<file path="src/rtl/accum_pkg.sv">
// Shared definitions for the accumulator datapath.
// Next-PC select encodings, IR field bounds and reset defaults.
package accum_pkg;

    localparam int unsigned DATA_W_DEF = 16;
    localparam logic [15:0] RESET_PC_DEF = 16'h0000;

    localparam int unsigned OPC_HI = 15;
    localparam int unsigned OPC_LO = 11;
    localparam int unsigned OPC_W  = OPC_HI - OPC_LO + 1;
    localparam int unsigned IMM_W  = 11;

    typedef enum logic [1:0] {
        PCSRC_SEQ    = 2'd0,
        PCSRC_JUMP   = 2'd1,
        PCSRC_BRANCH = 2'd2,
        PCSRC_STACK  = 2'd3
    } pcsrc_e;

    // Region-preserving jump: top PC nibble kept, word offset doubled.
    function automatic logic [15:0] jump_target(
        input logic [15:0] cur_pc,
        input logic [15:0] instr
    );
        jump_target = {cur_pc[15:12], instr[IMM_W-1:0], 1'b0};
    endfunction

endpackage

</file>
<file path="src/rtl/branch_resolve.sv">
// PC load enable and branch-taken decision.
// Pure combinational; registered by the fetch unit.
module branch_resolve
    import accum_pkg::*;
(
    input  logic pc_write,
    input  logic branch,
    input  logic bne_or_beq,
    input  logic alu_zero,
    output logic pc_ld,
    output logic taken
);

    logic cond;

    always_comb begin
        cond = 1'b0;
        unique case (1'b1)
            bne_or_beq: cond = alu_zero;
            default:    cond = ~alu_zero;
        endcase
    end

    assign taken = branch & cond;
    assign pc_ld = pc_write | taken;

endmodule

</file>
<file path="src/rtl/pc_fetch_unit.sv">
// PC, IR and ALUOut registers with next-PC selection.
// Feeds Opcode and immediates to control and the ALU muxes.
module pc_fetch_unit
    import accum_pkg::*;
#(
    parameter int unsigned DATA_W   = 16,
    parameter logic [15:0] RESET_PC = RESET_PC_DEF
) (
    input  logic              CLK,
    input  logic              Reset,
    input  logic [DATA_W-1:0] mem_rdata,
    input  logic [DATA_W-1:0] alu_result,
    input  logic              alu_zero,
    input  logic              IRWrite,
    input  logic [1:0]        PCWrite,
    input  logic [1:0]        Branch,
    input  logic [1:0]        BneOrBeq,
    input  logic [1:0]        PCSrc,
    output logic [OPC_W-1:0]  Opcode,
    output logic [DATA_W-1:0] imm_sext,
    output logic [DATA_W-1:0] imm_zext,
    output logic [DATA_W-1:0] pc,
    output logic [DATA_W-1:0] alu_out,
    output logic [DATA_W-1:0] ir,
    output logic [DATA_W-1:0] instr_count,
    output logic              branch_taken
);

    logic              pc_ld;
    logic              taken;
    logic [DATA_W-1:0] pc_next;
    pcsrc_e            src;

    logic unused_ctrl;
    assign unused_ctrl = ^{PCWrite[1], Branch[1], BneOrBeq[1]};

    branch_resolve u_branch_resolve (
        .pc_write   (PCWrite[0]),
        .branch     (Branch[0]),
        .bne_or_beq (BneOrBeq[0]),
        .alu_zero   (alu_zero),
        .pc_ld      (pc_ld),
        .taken      (taken)
    );

    assign src = pcsrc_e'(PCSrc);

    // alu_out here is the pre-edge value, so a branch target computed
    // in Decode survives the compare that overwrites ALUOut.
    always_comb begin
        pc_next = alu_result;
        unique case (src)
            PCSRC_SEQ:    pc_next = alu_result;
            PCSRC_JUMP:   pc_next = jump_target(pc, ir);
            PCSRC_BRANCH: pc_next = alu_out;
            PCSRC_STACK:  pc_next = mem_rdata;
            default:      pc_next = alu_result;
        endcase
    end

    always_ff @(posedge CLK or negedge Reset) begin
        if (!Reset) begin
            pc           <= RESET_PC;
            ir           <= '0;
            alu_out      <= '0;
            instr_count  <= '0;
            branch_taken <= 1'b0;
        end else begin
            alu_out      <= alu_result;
            branch_taken <= taken;
            if (pc_ld) begin
                pc <= pc_next;
            end
            if (IRWrite) begin
                ir          <= mem_rdata;
                instr_count <= instr_count + 1'b1;
            end
        end
    end

    assign Opcode   = ir[OPC_HI:OPC_LO];
    assign imm_zext = {{(DATA_W-IMM_W){1'b0}}, ir[IMM_W-1:0]};
    assign imm_sext = {{(DATA_W-IMM_W){ir[IMM_W-1]}}, ir[IMM_W-1:0]};

endmodule

</file>
<file path="config.mk">
export PLATFORM = ihp-sg13g2
export DESIGN_NAME = pc_fetch_unit
export DESIGN_NICKNAME = d
export VERILOG_FILES = /design/src/rtl/accum_pkg.sv /design/src/rtl/branch_resolve.sv /design/src/rtl/pc_fetch_unit.sv
export SDC_FILE = /design/constraint.sdc
export NUM_CORES = 1
export LEC_CHECK = 0
export ABC_AREA = 1
export BUFFER_PORTS_ARGS = -buffer_cell sg13g2_buf_2
export CORE_MARGIN = 35
export CORE_UTILIZATION = 43
export DETAILED_ROUTE_END_ITERATION = 6
export GPL_ROUTABILITY_DRIVEN = 0
export PLACE_DENSITY_LB_ADDON = 0.25
export SETUP_SLACK_MARGIN = 0.3
export SYNTH_ARGS = -nofsm -noshare
export SYNTH_HDL_FRONTEND = slang
export SYNTH_SLANG_ARGS = --single-unit
export TNS_END_PERCENT = 30
</file>
<file path="constraint.sdc">
create_clock -name CLK -period 1.54 [get_ports CLK]
set_input_delay 0.308 -clock CLK [delete_from_list [all_inputs] [get_ports CLK]]
set_output_delay 0.308 -clock CLK [all_outputs]
set_load 0.03 [all_outputs]
</file>
<file path="ihp-sg13g2_excerpts/config.mk">
# Excerpt of ihp-sg13g2/config.mk
# A value set with ?= is a default, which the design's own settings replace.
export DONT_USE_CELLS += \
sg13g2_lgcp_1 \
sg13g2_sighold \
sg13g2_slgcp_1 \
sg13g2_dfrbp_2
export IO_PLACER_V ?= Metal2
export IO_PLACER_H ?= Metal3
export MIN_ROUTING_LAYER    ?= Metal2
export MAX_ROUTING_LAYER    ?= Metal5
</file>
<file path="ihp-sg13g2_excerpts/tech.lef">
# Excerpt of ihp-sg13g2/lef/sg13g2_tech.lef
LAYER Metal1
  TYPE ROUTING ;
  DIRECTION HORIZONTAL ;
  PITCH 0.42 ;
  WIDTH 0.16 ;
END Metal1
LAYER Metal2
  TYPE ROUTING ;
  DIRECTION VERTICAL ;
  PITCH 0.48 ;
  WIDTH 0.20 ;
END Metal2
LAYER Metal3
  TYPE ROUTING ;
  DIRECTION HORIZONTAL ;
  PITCH 0.42 ;
  WIDTH 0.20 ;
END Metal3
LAYER Metal4
  TYPE ROUTING ;
  DIRECTION VERTICAL ;
  PITCH 0.48 ;
  WIDTH 0.20 ;
END Metal4
LAYER Metal5
  TYPE ROUTING ;
  DIRECTION HORIZONTAL ;
  PITCH 0.42 ;
  WIDTH 0.20 ;
END Metal5
# Excerpt of ihp-sg13g2/lef/sg13g2_stdcell.lef
SITE CoreSite
  CLASS CORE ;
  SIZE 0.48 BY 3.78 ;
END CoreSite
</file>
<file path="ihp-sg13g2_excerpts/setRC.tcl">
# Excerpt of ihp-sg13g2/setRC.tcl
# Resistance in kohm and capacitance in pF, per um of wire. Final timing uses extracted values instead.
set_layer_rc -layer Metal2 -resistance 2.53519E-03 -capacitance 1.69121E-04
set_layer_rc -layer Metal3 -resistance 1.54329E-03 -capacitance 1.82832E-04
set_layer_rc -layer Metal4 -resistance 6.31424E-04 -capacitance 1.66454E-04
set_layer_rc -layer Metal5 -resistance 6.84051E-04 -capacitance 8.57431E-05
set_wire_rc -signal -resistance 2.07259E-03 -capacitance 1.73072E-04
set_wire_rc -clock -resistance 2.48603E-03 -capacitance 1.44812E-04
</file>
<file path="ihp-sg13g2_excerpts/cells.lib">
/* Parts of the Liberty data used for synthesis and timing (excerpt, values as in the source). It
   holds, for a selection of cell families, the type with the most total area after synthesis of the
   first run. It also covers part of the worst setup path after layout of the first run. Delay
   tables are given for some arcs of that path, cut to the rows and columns near its slews and
   loads. Where several tables fit an arc's edges, the slowest sets its delay; tables that set no
   delay on this path are left out. Other cells, attributes and tables are omitted. */
/* ihp-sg13g2/lib/sg13g2_stdcell_typ_1p20V_25C.lib */
library (sg13g2_stdcell_typ_1p20V_25C) {
  delay_model : table_lookup;
  capacitive_load_unit (1,pf);
  leakage_power_unit : "1pW";
  time_unit : "1ns";
  voltage_unit : "1V";
  input_threshold_pct_fall : 50;
  input_threshold_pct_rise : 50;
  nom_temperature : 25;
  nom_voltage : 1.2;
  output_threshold_pct_fall : 50;
  output_threshold_pct_rise : 50;
  slew_lower_threshold_pct_fall : 20;
  slew_lower_threshold_pct_rise : 20;
  slew_upper_threshold_pct_fall : 80;
  slew_upper_threshold_pct_rise : 80;
  operating_conditions (sg13g2_stdcell_typ_1p20V_25C) {
    process : 1;
    temperature : 25;
    voltage : 1.2;
  }
  lu_table_template (TIMING_DELAY_7x7ds1) {
    variable_1 : input_net_transition;
    variable_2 : total_output_net_capacitance;
  }
  cell (sg13g2_buf_1) {
    area : 7.2576;
    cell_leakage_power : 110.317;
    pin (X) {
      direction : "output";
      function : "A";
      max_capacitance : 0.3;
    }
    pin (A) {
      direction : "input";
      capacitance : 0.00226339;
    }
  }
  cell (sg13g2_dfrbpq_1) {
    area : 48.9888;
    cell_leakage_power : 510.516;
    pin (Q) {
      direction : "output";
      function : "IQ";
      max_capacitance : 0.3;
    }
    pin (CLK) {
      direction : "input";
      capacitance : 0.00276968;
    }
    pin (D) {
      direction : "input";
      capacitance : 0.00141962;
    }
    pin (RESET_B) {
      direction : "input";
      capacitance : 0.00508666;
    }
    ff (IQ,IQN) {
      clear : "RESET_B'";
      clocked_on : "CLK";
      next_state : "D";
    }
  }
  cell (sg13g2_dfrbpq_2) {
    area : 50.8032;
    pin (Q) {
      direction : "output";
      function : "IQ";
      max_capacitance : 0.6;
      timing () {
        related_pin : "CLK";
        timing_sense : non_unate;
        timing_type : rising_edge;
        cell_rise (TIMING_DELAY_7x7ds1) {
          index_1 ("0.0186, 0.0966");
          index_2 ("0.001, 0.0468");
          values ( \
            "0.167479, 0.239245", \
            "0.205028, 0.276785" \
          );
        }
      }
    }
    pin (CLK) {
      direction : "input";
      capacitance : 0.00277906;
    }
    pin (D) {
      direction : "input";
      capacitance : 0.00142328;
    }
    pin (RESET_B) {
      direction : "input";
      capacitance : 0.00513072;
    }
    ff (IQ,IQN) {
      clear : "RESET_B'";
      clocked_on : "CLK";
      next_state : "D";
    }
  }
  cell (sg13g2_mux2_1) {
    area : 18.144;
    cell_leakage_power : 246.339;
    pin (X) {
      direction : "output";
      function : "(!S*A0)+(S*A1)";
      max_capacitance : 0.3;
    }
    pin (A0) {
      direction : "input";
      capacitance : 0.00278055;
    }
    pin (A1) {
      direction : "input";
      capacitance : 0.00288461;
    }
    pin (S) {
      direction : "input";
      capacitance : 0.00505031;
    }
  }
  cell (sg13g2_nand3_1) {
    area : 9.072;
    pin (Y) {
      direction : "output";
      function : "!(A*B*C)";
      max_capacitance : 0.3;
      timing () {
        related_pin : "C";
        timing_sense : negative_unate;
        timing_type : combinational;
        cell_fall (TIMING_DELAY_7x7ds1) {
          index_1 ("0.0186, 0.0966, 0.174");
          index_2 ("0.001, 0.0234");
          values ( \
            "0.0571511, 0.192513", \
            "0.0828929, 0.223763", \
            "0.099889, 0.250183" \
          );
        }
      }
    }
    pin (A) {
      direction : "input";
      capacitance : 0.00287977;
    }
    pin (B) {
      direction : "input";
      capacitance : 0.00300949;
    }
    pin (C) {
      direction : "input";
      capacitance : 0.00297917;
    }
  }
  cell (sg13g2_nor3_2) {
    area : 16.3296;
    pin (Y) {
      direction : "output";
      function : "!(A+B+C)";
      max_capacitance : 0.6;
      timing () {
        related_pin : "C";
        timing_sense : negative_unate;
        timing_type : combinational;
        cell_rise (TIMING_DELAY_7x7ds1) {
          index_1 ("0.0186, 0.0966");
          index_2 ("0.001, 0.0468");
          values ( \
            "0.0462979, 0.253526", \
            "0.0695274, 0.282839" \
          );
        }
      }
    }
    pin (A) {
      direction : "input";
      capacitance : 0.00575969;
    }
    pin (B) {
      direction : "input";
      capacitance : 0.0057518;
    }
    pin (C) {
      direction : "input";
      capacitance : 0.00557185;
    }
  }
  cell (sg13g2_xor2_1) {
    area : 14.5152;
    pin (X) {
      direction : "output";
      function : "(A^B)";
      max_capacitance : 0.3;
      timing () {
        related_pin : "B";
        timing_sense : positive_unate;
        timing_type : combinational;
        when : "!A";
        cell_rise (TIMING_DELAY_7x7ds1) {
          index_1 ("0.0186, 0.0966");
          index_2 ("0.001, 0.0234");
          values ( \
            "0.0748588, 0.203347", \
            "0.106176, 0.236836" \
          );
        }
      }
    }
    pin (A) {
      direction : "input";
      capacitance : 0.00574527;
    }
    pin (B) {
      direction : "input";
      capacitance : 0.00513561;
    }
  }
}
</file>
-- Use of the excerpt's cells after synthesis of the first run
- cells by type (library cell ; count ; total area (um2)):
    dfrbpq_1 ; 65 ; 3184.3
    buf_1 ; 44 ; 319.3
    mux2_1 ; 16 ; 290.3
    nor3_2 ; 3 ; 49.0
    xor2_1 ; 3 ; 43.5
    nand3_1 ; 3 ; 27.2
    types not in the excerpt (16) ; 114 ; 1138.6
    total ; 248 ; 5052.3

-- Cell delays on the worst setup path of the routed design of the first run
Loads are pin plus wire capacitance. Wire resistance can move a delay away from a plain table lookup.
- path type: register to register
- clock arrival at the launching flip-flop: 0.3259 ns
- arcs (library cell ; pins ; transitions ; wire delay to the input (ns) ; slew at the input (ns) ; output load (pF) ; arc delay (ns) ; arrival at the output (ns)):
    dfrbpq_2 ; CLK->Q ; rise->rise ; 0.0000 ; 0.0319 ; 0.0101 ; 0.1880 ; 0.5139
    nand3_1 ; C->Y ; rise->fall ; 0.0002 ; 0.0348 ; 0.0091 ; 0.1116 ; 0.6257
    nor3_2 ; C->Y ; fall->rise ; 0.0001 ; 0.0964 ; 0.0070 ; 0.0974 ; 0.7232
    buf_1 ; A->X ; rise->rise ; 0.0000 ; 0.0894 ; 0.0037 ; 0.0879 ; 0.8111
    buf_1 ; A->X ; rise->rise ; 0.0000 ; 0.0276 ; 0.0038 ; 0.0618 ; 0.8729
    buf_1 ; A->X ; rise->rise ; 0.0000 ; 0.0255 ; 0.0038 ; 0.0608 ; 0.9337
    buf_1 ; A->X ; rise->rise ; 0.0000 ; 0.0253 ; 0.0049 ; 0.0640 ; 0.9977
    buf_1 ; A->X ; rise->rise ; 0.0000 ; 0.0295 ; 0.0034 ; 0.0612 ; 1.0590
    buf_1 ; A->X ; rise->rise ; 0.0000 ; 0.0239 ; 0.0033 ; 0.0586 ; 1.1176
    buf_1 ; A->X ; rise->rise ; 0.0000 ; 0.0234 ; 0.0035 ; 0.0592 ; 1.1768
    buf_1 ; A->X ; rise->rise ; 0.0000 ; 0.0244 ; 0.0058 ; 0.0663 ; 1.2431
    buf_2 ; A->X ; rise->rise ; 0.0001 ; 0.0330 ; 0.0152 ; 0.0847 ; 1.3279
    xor2_1 ; B->X ; rise->rise ; 0.0003 ; 0.0416 ; 0.0024 ; 0.0921 ; 1.4202
- arrival: 1.4202 ns
- required time: 1.7449 ns
- setup slack: 0.3247 ns

==> flow_summary.toml, run 1 <==
[timing]
min_period_ns = 1.22
hold_violations = 0
clock.fmax_mhz = 823
slew_headroom_pct = 86.7
final_max_slew_viol_count = 0
tightest_slew_ns = 0.334
drv_fanout = 1
post-route-period-util_pct = 78.9
fin_skew_ns = 0.00286
finalSetupViolations = 0
rsz0062_at_grt = "yes"
hold_ws_ns = 0.0722
tns_ns = 0

[status]
violations = "max-fanout violations"
status = "complete, but fails checks"

[routing]
postRouteAntennaNets = 0
postRouteWirelength_um = 14600
firstDrtPassIters = 4
vias = 2325
drtIter0Drc = 76
avgViaCountPerCell = 5.54
drcViolationCount = 0
wl_per_cell_um = 34.8

[critical_path]
crit_type = "flip-flop to flip-flop"
critPathLaunchType = "flip-flop"
endpoint_kind = "flip-flop"
required_ns = 1.74
crit_fanout = 2
crit_arrival_ns = 1.42

[grt]
overflow = 0
use_metal4_pct = 0
grt_max_degree = 17
grt.metal2_usage_pct = 14.4
grt_pass1_vias = 2513
use_metal3_pct = 10.5
antenna_found_initial = 0
grt_pass1_wl_um = 20400
grt-busiest-layer = "Metal2"
grt_usage_pct = 6.11

[floorplan]
die_w_um = 178
io_pins = 146
core-area_mm2 = 0.0110
dieHeight_um = 178
well_tap_count = 0
fp-row-count = 27
die_area_mm2 = 0.0318
initial_utilization_pct = 45.8

[yosys]
syn_area_per_cell_um2 = 20.4
synth.area.top_cells = "dfrbpq_1 (63%), buf_1 (6.3%), mux2_1 (5.7%)"
synth_seq_cells = 65
synth_warnings = 1
ys_seq_area_share_pct = 63.0
synth.distinct_cells = 22
synth_top_area_share_pct = 63.0
synthFlopType = "dfrbpq_1"
yosysMostFrequentCell = "dfrbpq_1"
synthTopCellsByCount = "dfrbpq_1 (65), buf_1 (44), a22oi_1 (22), a21oi_1 (20), mux2_1 (16)"
yosysTopAreaCell = "dfrbpq_1"
netlist_instances = 248
syn-cell-area_mm2 = 0.00505

[worst_hold_path]
hold_path_class = "input pin to flip-flop"

[pwr]
p_leak_nw = 307
power_mw = 4.80
powerDensity_mw_per_mm2 = 703
vdd_ir_drop_max_uv = 6460

[final_layout]
final_nets = 451
layout-drive-gt1-share_pct = 40.7
n_antenna_cell = 0
area_delta_synth_final_pct = 34.9
num-fill-cells = 584

[clock_network]
path_clk_slew_ns = 0.03
insertion_delay_ns = 0.33
root_buffer = "buf_4"
cts_tree = "done"
clk_path_buf_depth = 2
h-tree-depth = 4
cts_made_buffers = 17
cts_hold_buf = 0
cts_sinks = 65

[place]
hpwl_um = 12200
numPortBuffers = 137

[job]
max_cap_violations = 0
## through the flow
step,setup WS [ns],area (um2),std cells,util (%)
3_3_place_gp,0.0919,6210,373,56.4
6_report,0.325,6820,420,61.9
5_1_grt,0.187,6820,420,61.9
2_1_floorplan,0.0646,5080,252,-
4_1_cts,0.274,6810,420,61.8
3_5_place_dp,0.0596,6210,373,56.4
## worst max-delay path: stages (launching register included)
cell      delay, ns
dfrbpq_2       0.19
nand3_1        0.11
nor3_2         0.10
buf_1          0.09
buf_1          0.06
buf_1          0.06
buf_1          0.06
buf_1          0.06
buf_1          0.06
buf_1          0.06
buf_1          0.07
buf_2          0.08
xor2_1         0.09
## worst paths after layout
path / startpoint / end / slack [ns] / cells past startpoint
worst min-delay path: alu_result[14] / alu_out[14] / 0.07 / 1
max in group asynchronous: Reset / pc[11] / 0.87 / 3
worst min register to register: pc[0] / pc[0] / 0.29 / 2
min in group asynchronous: Reset / instr_count[10] / 0.23 / 1
worst max register to register: instr_count[1] / instr_count[5] / 0.32 / 12
worst max-delay path: instr_count[1] / instr_count[5] / 0.32 / 12
## per-layer routing
layer | up-vias | wire (um)
Metal4 | 0 | 110
Metal3 | 31 | 6990
Metal2 | 1080 | 7490
Metal5 | - | 0
Metal1 | 1214 | -
## power breakdown
| group | switching (mW) | total [mW] | internal (mW) |
|---|---|---|---|
| Sequential | 0.106 | 2.62 | 2.52 |
| Combinational | 0.556 | 0.869 | 0.313 |
| Clock | 0.496 | 1.31 | 0.810 |
| Total | 1.16 | 4.80 | 3.64 |
## layout make-up
class	count	area, um2	area share, %
Clock buffer	17	392	5.75
Tie cell	5	36.3	0.532
Inverter	12	65.3	0.958
Multi-Input combinational cell	125	1450	21.2
Clock inverter	15	81.6	1.20
Timing Repair Buffer	181	1610	23.6
Sequential cell	65	3190	46.8
## state kept, by name, indices dropped and copies added (netlist names)
register and count:
pc 16, alu_out 16, branch_taken 1, ir 16, instr_count 16
## placed cells by master (no fill, tap or decap), types with 2 or more instances in the layout
cell type	synthesis	final
a21o_1	11	11
a21oi_1	20	20
a221oi_1	5	5
a22oi_1	22	22
buf_1	44	35
buf_2	0	144
buf_8	0	18
dfrbpq_1	65	62
dfrbpq_2	0	3
inv_1	12	27
mux2_1	16	16
nand2_1	4	3
nand3_1	3	3
nand4_1	3	3
nor2_1	14	14
nor2b_1	8	8
nor3_1	2	2
nor3_2	3	3
o21ai_1	3	3
tielo	1	5
xnor2_1	6	6
xor2_1	3	3
## cell families after synthesis
group / after synthesis / synth area share [%]
multiplexers: 16 / 5.75
XOR/XNOR: 9 / 2.59
buffers and inverters: 57 / 8.51
AND/OR/NAND/NOR: 39 / 6.93
AO/OA/AOI/OAI: 61 / 13.1
other: 1 / 0.144
flip-flops: 65 / 63.0
## what timing repair did
item | 4_1_cts | 5_1_grt
endpoints found under the setup margin | 5 | 9
setup buffers | 15 | 0
resized for setup | 3 | 3
pin swaps | 6 | 5
No activity file was read; power rests on OpenSTA's default activity.
==> run 2, diff against run 1 <==
CORE_UTILIZATION = 47   (was 43)
clock period = 1.2 ns   (was 1.54 ns; I/O delays follow)
==> run 2 against run 1 <==
The flow finishes with violations (max-fanout violations, negative setup slack). Hold slack improved by 0.040 ns. Utilization grew 27 points. Final cell count increased by 10%. Critical path depth unchanged. Combinational power is 130% higher. Register-to-register slack lost 0.42 ns. Worst setup slack got worse by 0.42 ns. Largest power group unchanged.
==> flow_summary.toml, run 2 (synthesized netlist as in run 1, its figures left out) <==
[critical_path]
startpoint = "instr_count[0]"
crit_arrival_ns = 1.50
critPathLaunchType = "flip-flop"
required_ns = 1.40
regToRegStartpoint = "instr_count[0]"
crit_fanout = 2
crit_type = "flip-flop to flip-flop"
endpoint_kind = "flip-flop"

[floorplan]
die_w_um = 174
io_pins = 146
initial_utilization_pct = 49.8
core-area_mm2 = 0.0101
well_tap_count = 0
fp-row-count = 26
dieHeight_um = 174
die_area_mm2 = 0.0302

[pwr]
powerDensity_mw_per_mm2 = 794
clockPowerShare_pct = 23.9
p_comb_share_pct = 27.4
p_sw_share_pct = 24.5
p_int_mw = 5.40
power_mw = 7.16
p_sw_mw = 1.76
p_leak_nw = 202
p_seq_share_pct = 48.6
vdd_ir_drop_max_uv = 6550

[grt]
use_metal4_pct = 0
antenna_found_initial = 0
grt-busiest-layer = "Metal2"
grt_pass1_wl_um = 22900
grt_usage_pct = 7.09
grt.metal2_usage_pct = 18.2
grt_max_degree = 17
overflow = 0
grt_pass1_vias = 2738
use_metal3_pct = 10.9

[final_layout]
final_nets = 495
layout-drive-gt1-share_pct = 51.5
final_cell_mix = "buf_8 (103), buf_2 (63), dfrbpq_2 (50)"
area_delta_synth_final_pct = 78.5
n_antenna_cell = 0
final_common_cell = "buf_8"

[routing]
drtIter0Drc = 198
vias = 2802
firstDrtPassIters = 4
wl_per_cell_um = 41.3
avgViaCountPerCell = 6.04
postRouteWirelength_um = 19200
drcViolationCount = 0
postRouteAntennaNets = 0

[place]
hpwl_um = 12100
numPortBuffers = 137
place_ws_ns = -0.200

[timing]
min_period_ns = 1.30
slew_headroom_pct = 88.8
drv_fanout = 1
fin_skew_ns = 0.00315
hold_ws_ns = 0.112
finalSetupViolations = 8
rsz0062_at_grt = "yes"
fin_ws_ns = -0.0990
tightest_slew_ns = 0.282
clock.fmax_mhz = 770
post-route-period-util_pct = 108
hold_violations = 0
final_max_slew_viol_count = 0

[status]
violations = "max-fanout violations, negative setup slack"
status = "complete, but fails checks"

[job]
max_cap_violations = 0

[clock_network]
cts_sinks = 65
path_clk_slew_ns = 0.03
clk_path_buf_depth = 2
root_buffer = "buf_4"
cts_tree = "done"
insertion_delay_ns = 0.33
h-tree-depth = 4
cts_made_buffers = 17

[worst_hold_path]
hp-start = "mem_rdata[8]"
hold_path_class = "input pin to flip-flop"
## run 2: cell count changes in the layout (fill, tap and decap cells not counted), moves of 13 or more
cell and change:
dlygate4sd3_1 +16, dfrbpq_1 -47, buf_8 +85, buf_1 +13
dfrbpq_2 +47, buf_2 -81
## run 2: area by class of cell
class	instances	area, um2
clock buffers	17	392
multi-input cells	125	1460
inverters	12	67.1
tie cells	5	36.3
fillers	257	1120
flip-flops and latches	65	3270
repair buffers	225	3700
clock inverters	15	81.6
## run 2: power by group through the flow
stage               clock network [mW]  logic [mW]  registers [mW]
global placement                     0        1.13            3.36
detailed placement                   0        1.14            3.37
floorplan                            0       0.381            3.62
CTS                               1.71        1.46            3.36
global route                      1.81        2.05            3.50
finish                            1.71        1.96            3.48
## run 2: path summary, 6_finish.rpt
path,end,slack (ns),cells past startpoint
max reg2reg,instr_count[5],-0.1,12
min reg2reg,pc[0],0.31,2
min,ir[8],0.11,2
max in group asynchronous,ir[10],0.69,3
max,instr_count[5],-0.1,12
min in group asynchronous,ir[0],0.17,1
## run 2: repair_timing
item | in CTS | in global routing
pin swaps | 6 | 3
setup endpoints to repair | 77 | 121
hold buffers | 9 | 7
setup buffers | 20 | 7
endpoints found under the hold margin | 9 | 7
gates resized for setup | 74 | 194
## run 2: per-layer routing
| layer | share of wire [%] | routed length, um |
|---|---|---|
| Metal3 | 39 | 7440 |
| Metal4 | 5.0 | 952 |
| Metal2 | 56 | 10800 |
| Metal5 | 0 | 0 |
## run 2: per-stage QoR
| step | utilization, % | cells | setup TNS [ns] | area [um2] |
|---|---|---|---|---|
| 2_1_floorplan | - | 252 | -0.811 | 5080 |
| 5_1_grt | 88.9 | 464 | -1.16 | 9020 |
| 6_report | 88.9 | 464 | -0.297 | 9020 |
| 4_1_cts | 75.8 | 450 | -0.00276 | 7680 |
| 3_3_place_gp | 62.6 | 389 | -0.467 | 6340 |
| 3_5_place_dp | 62.6 | 389 | -0.769 | 6340 |
## run 2: worst max-delay path, stage by stage, from the launching register on
cell and delay, ns:
dfrbpq_2 0.19, nand3_1 0.13, nor3_2 0.11, buf_1 0.09, buf_1 0.07, buf_1 0.07
buf_1 0.06, buf_1 0.07, buf_2 0.08, buf_2 0.07, buf_1 0.06, buf_2 0.08
xor2_1 0.11
==> run 3, diff against run 2 <==
ABC_AREA = 0   (was 1)
CORE_UTILIZATION = 48   (was 47)
MAX_ROUTING_LAYER = Metal4   (was not set)
==> run 3 against run 2 <==
Clock-buffer cell count unchanged. Final cell count fell by 3.2%. Utilization down 11 points. Largest power group unchanged. Worst setup slack better by 0.33 ns. Combinational power shrank 14%. Die area rose by 2.2%. The flow finishes with violations (max-fanout violations). Clock power hardly changed.
==> flow_summary.toml, run 3 <==
[routing]
avgViaCountPerCell = 5.63
vias = 2530
wl_metal4_um = 415
firstDrtPassIters = 4
wl_metal3_um = 6830
drtIter0Drc = 161
drcViolationCount = 0
postRouteWirelength_um = 17000
wl_per_cell_um = 37.8
drt-metal2-wl_um = 9730
postRouteAntennaNets = 0

[worst_hold_path]
whs_path_depth = 2
hold_path_class = "input pin to flip-flop"

[yosys]
synthFlopType = "dfrbpq_1"
synth_seq_cells = 65
synth_warnings = 1
synth.distinct_cells = 24
yosysTopAreaCell = "dfrbpq_1"
syn-cell-area_mm2 = 0.00535
synth.area.top_cells = "dfrbpq_1 (59%), mux2_1 (9.5%), mux4_1 (7.8%)"
yosysMostFrequentCell = "dfrbpq_1"
syn_area_per_cell_um2 = 22.7
synthTopCellsByCount = "dfrbpq_1 (65), buf_1 (43), mux2_1 (28), xnor2_1 (12), mux4_1 (11)"
ys_seq_area_share_pct = 59.5
netlist_instances = 236
synth_top_area_share_pct = 59.5

[place]
hpwl_um = 11900
numPortBuffers = 137
place_inst = 361
place_ws_ns = 0.100

[final_layout]
final_common_cell = "buf_2"
num-fill-cells = 368
area_delta_synth_final_pct = 56.9
layout-drive-gt1-share_pct = 44.3
layout.cells.non_filler = 449
final_cell_mix = "buf_2 (108), buf_1 (55), buf_8 (48)"
final_nets = 480
n_antenna_cell = 0

[timing]
fin_skew_ns = 0.00407
post-route-period-util_pct = 81.0
hold_violations = 0
drv_fanout = 1
rsz0062_at_grt = "yes"
finalSetupViolations = 0
clock.fmax_mhz = 1030
tightest_slew_ns = 0.276
tns_ns = 0
final_max_slew_viol_count = 0
fin_ws_ns = 0.228
min_period_ns = 0.972
slew_headroom_pct = 89.0

[critical_path]
required_ns = 0.96
crit_type = "flip-flop to output pin"
crit_fanout = 8
endpoint_kind = "output pin"
critPathLaunchType = "flip-flop"
r2r_cells = 5
crit_arrival_ns = 0.73

[floorplan]
dieHeight_um = 176
die_w_um = 176
initial_utilization_pct = 49.9
io_pins = 146
core-area_mm2 = 0.0107
well_tap_count = 0
die_area_mm2 = 0.0308
fp-row-count = 27

[grt]
grt_pass1_wl_um = 22000
overflow = 0
grt_max_degree = 17
antenna_found_initial = 0
grt_pass1_vias = 2544
grt_usage_pct = 9.34

[clock_network]
clk_path_buf_depth = 2
path_clk_slew_ns = 0.03
insertion_delay_ns = 0.33
root_buffer = "buf_4"
cts_made_buffers = 17
cts_sinks = 65
cts_tree = "done"
h-tree-depth = 4

[status]
status = "complete, but fails checks"
violations = "max-fanout violations"

[pwr]
power_mw = 6.81
powerDensity_mw_per_mm2 = 811
p_leak_nw = 246
vdd_ir_drop_max_uv = 7220

[job]
max_cap_violations = 0
run 3: cell type report:
type	count	area [um2]	share of cell area [%]
flip-flops and latches	65	3230	38.4
clock buffers	17	392	4.67
multi-input cells	120	1820	21.7
clock inverters	15	81.6	0.972
tie cells	5	36.3	0.432
inverters	4	21.8	0.259
repair buffers	223	2820	33.5
run 3: layer usage:
metal	vias up	track usage (%)	share of wire, %
Metal5	-	-	0
Metal4	0	0	2.4
Metal3	64	10.2	40
Metal2	1191	17.5	57
Metal1	1275	-	-
run 3: worst paths after layout:
check                                startpoint              end  slack, ns
worst max register to register   instr_count[0]  instr_count[12]       0.23
worst min register to register  instr_count[15]  instr_count[15]       0.28
worst max-delay path                     ir[10]     imm_sext[13]       0.23
max in group asynchronous                 Reset   instr_count[9]       0.67
min in group asynchronous                 Reset           ir[12]       0.15
worst min-delay path               mem_rdata[3]            ir[3]       0.11
run 3: timing repair:
action / in CTS / in global routing
cloned: 0 / 0
setup buffers: 19 / 21
gates resized for setup: 54 / 58
pin swaps: 9 / 11
hold buffers: 15 / 1
endpoints found under the setup margin: 86 / 108
endpoints found under the hold margin: 15 / 1
run 3: worst max-delay path, cell delays in order, from the launching register on:
cell and delay (ns):
dfrbpq_2 0.22, buf_16 0.10, buf_8 0.08
run 3: where the power goes:
part	internal, mW	switching [mW]
logic	0.840	0.839
registers	3.28	0.171
clock network	1.04	0.644
run 3: cell families after synthesis:
logic type | synth area share [%]
multiplexers | 17.3
flip-flops | 59.5
buffers and inverters | 6.85
AND/OR/NAND/NOR | 7.29
other | 0.136
XOR/XNOR | 4.61
AO/OA/AOI/OAI | 4.31
run 3: metrics by stage:
step | utilization (%) | hold slack (ns) | instance area, um2
5_1_grt | 78.3 | 0.0872 | 8400
4_1_cts | 72.4 | 0.00286 | 7770
3_3_place_gp | 61.1 | 0.269 | 6560
3_5_place_dp | 61.1 | 0.274 | 6560
2_1_floorplan | - | 0.272 | 5450
6_report | 78.3 | 0.111 | 8400
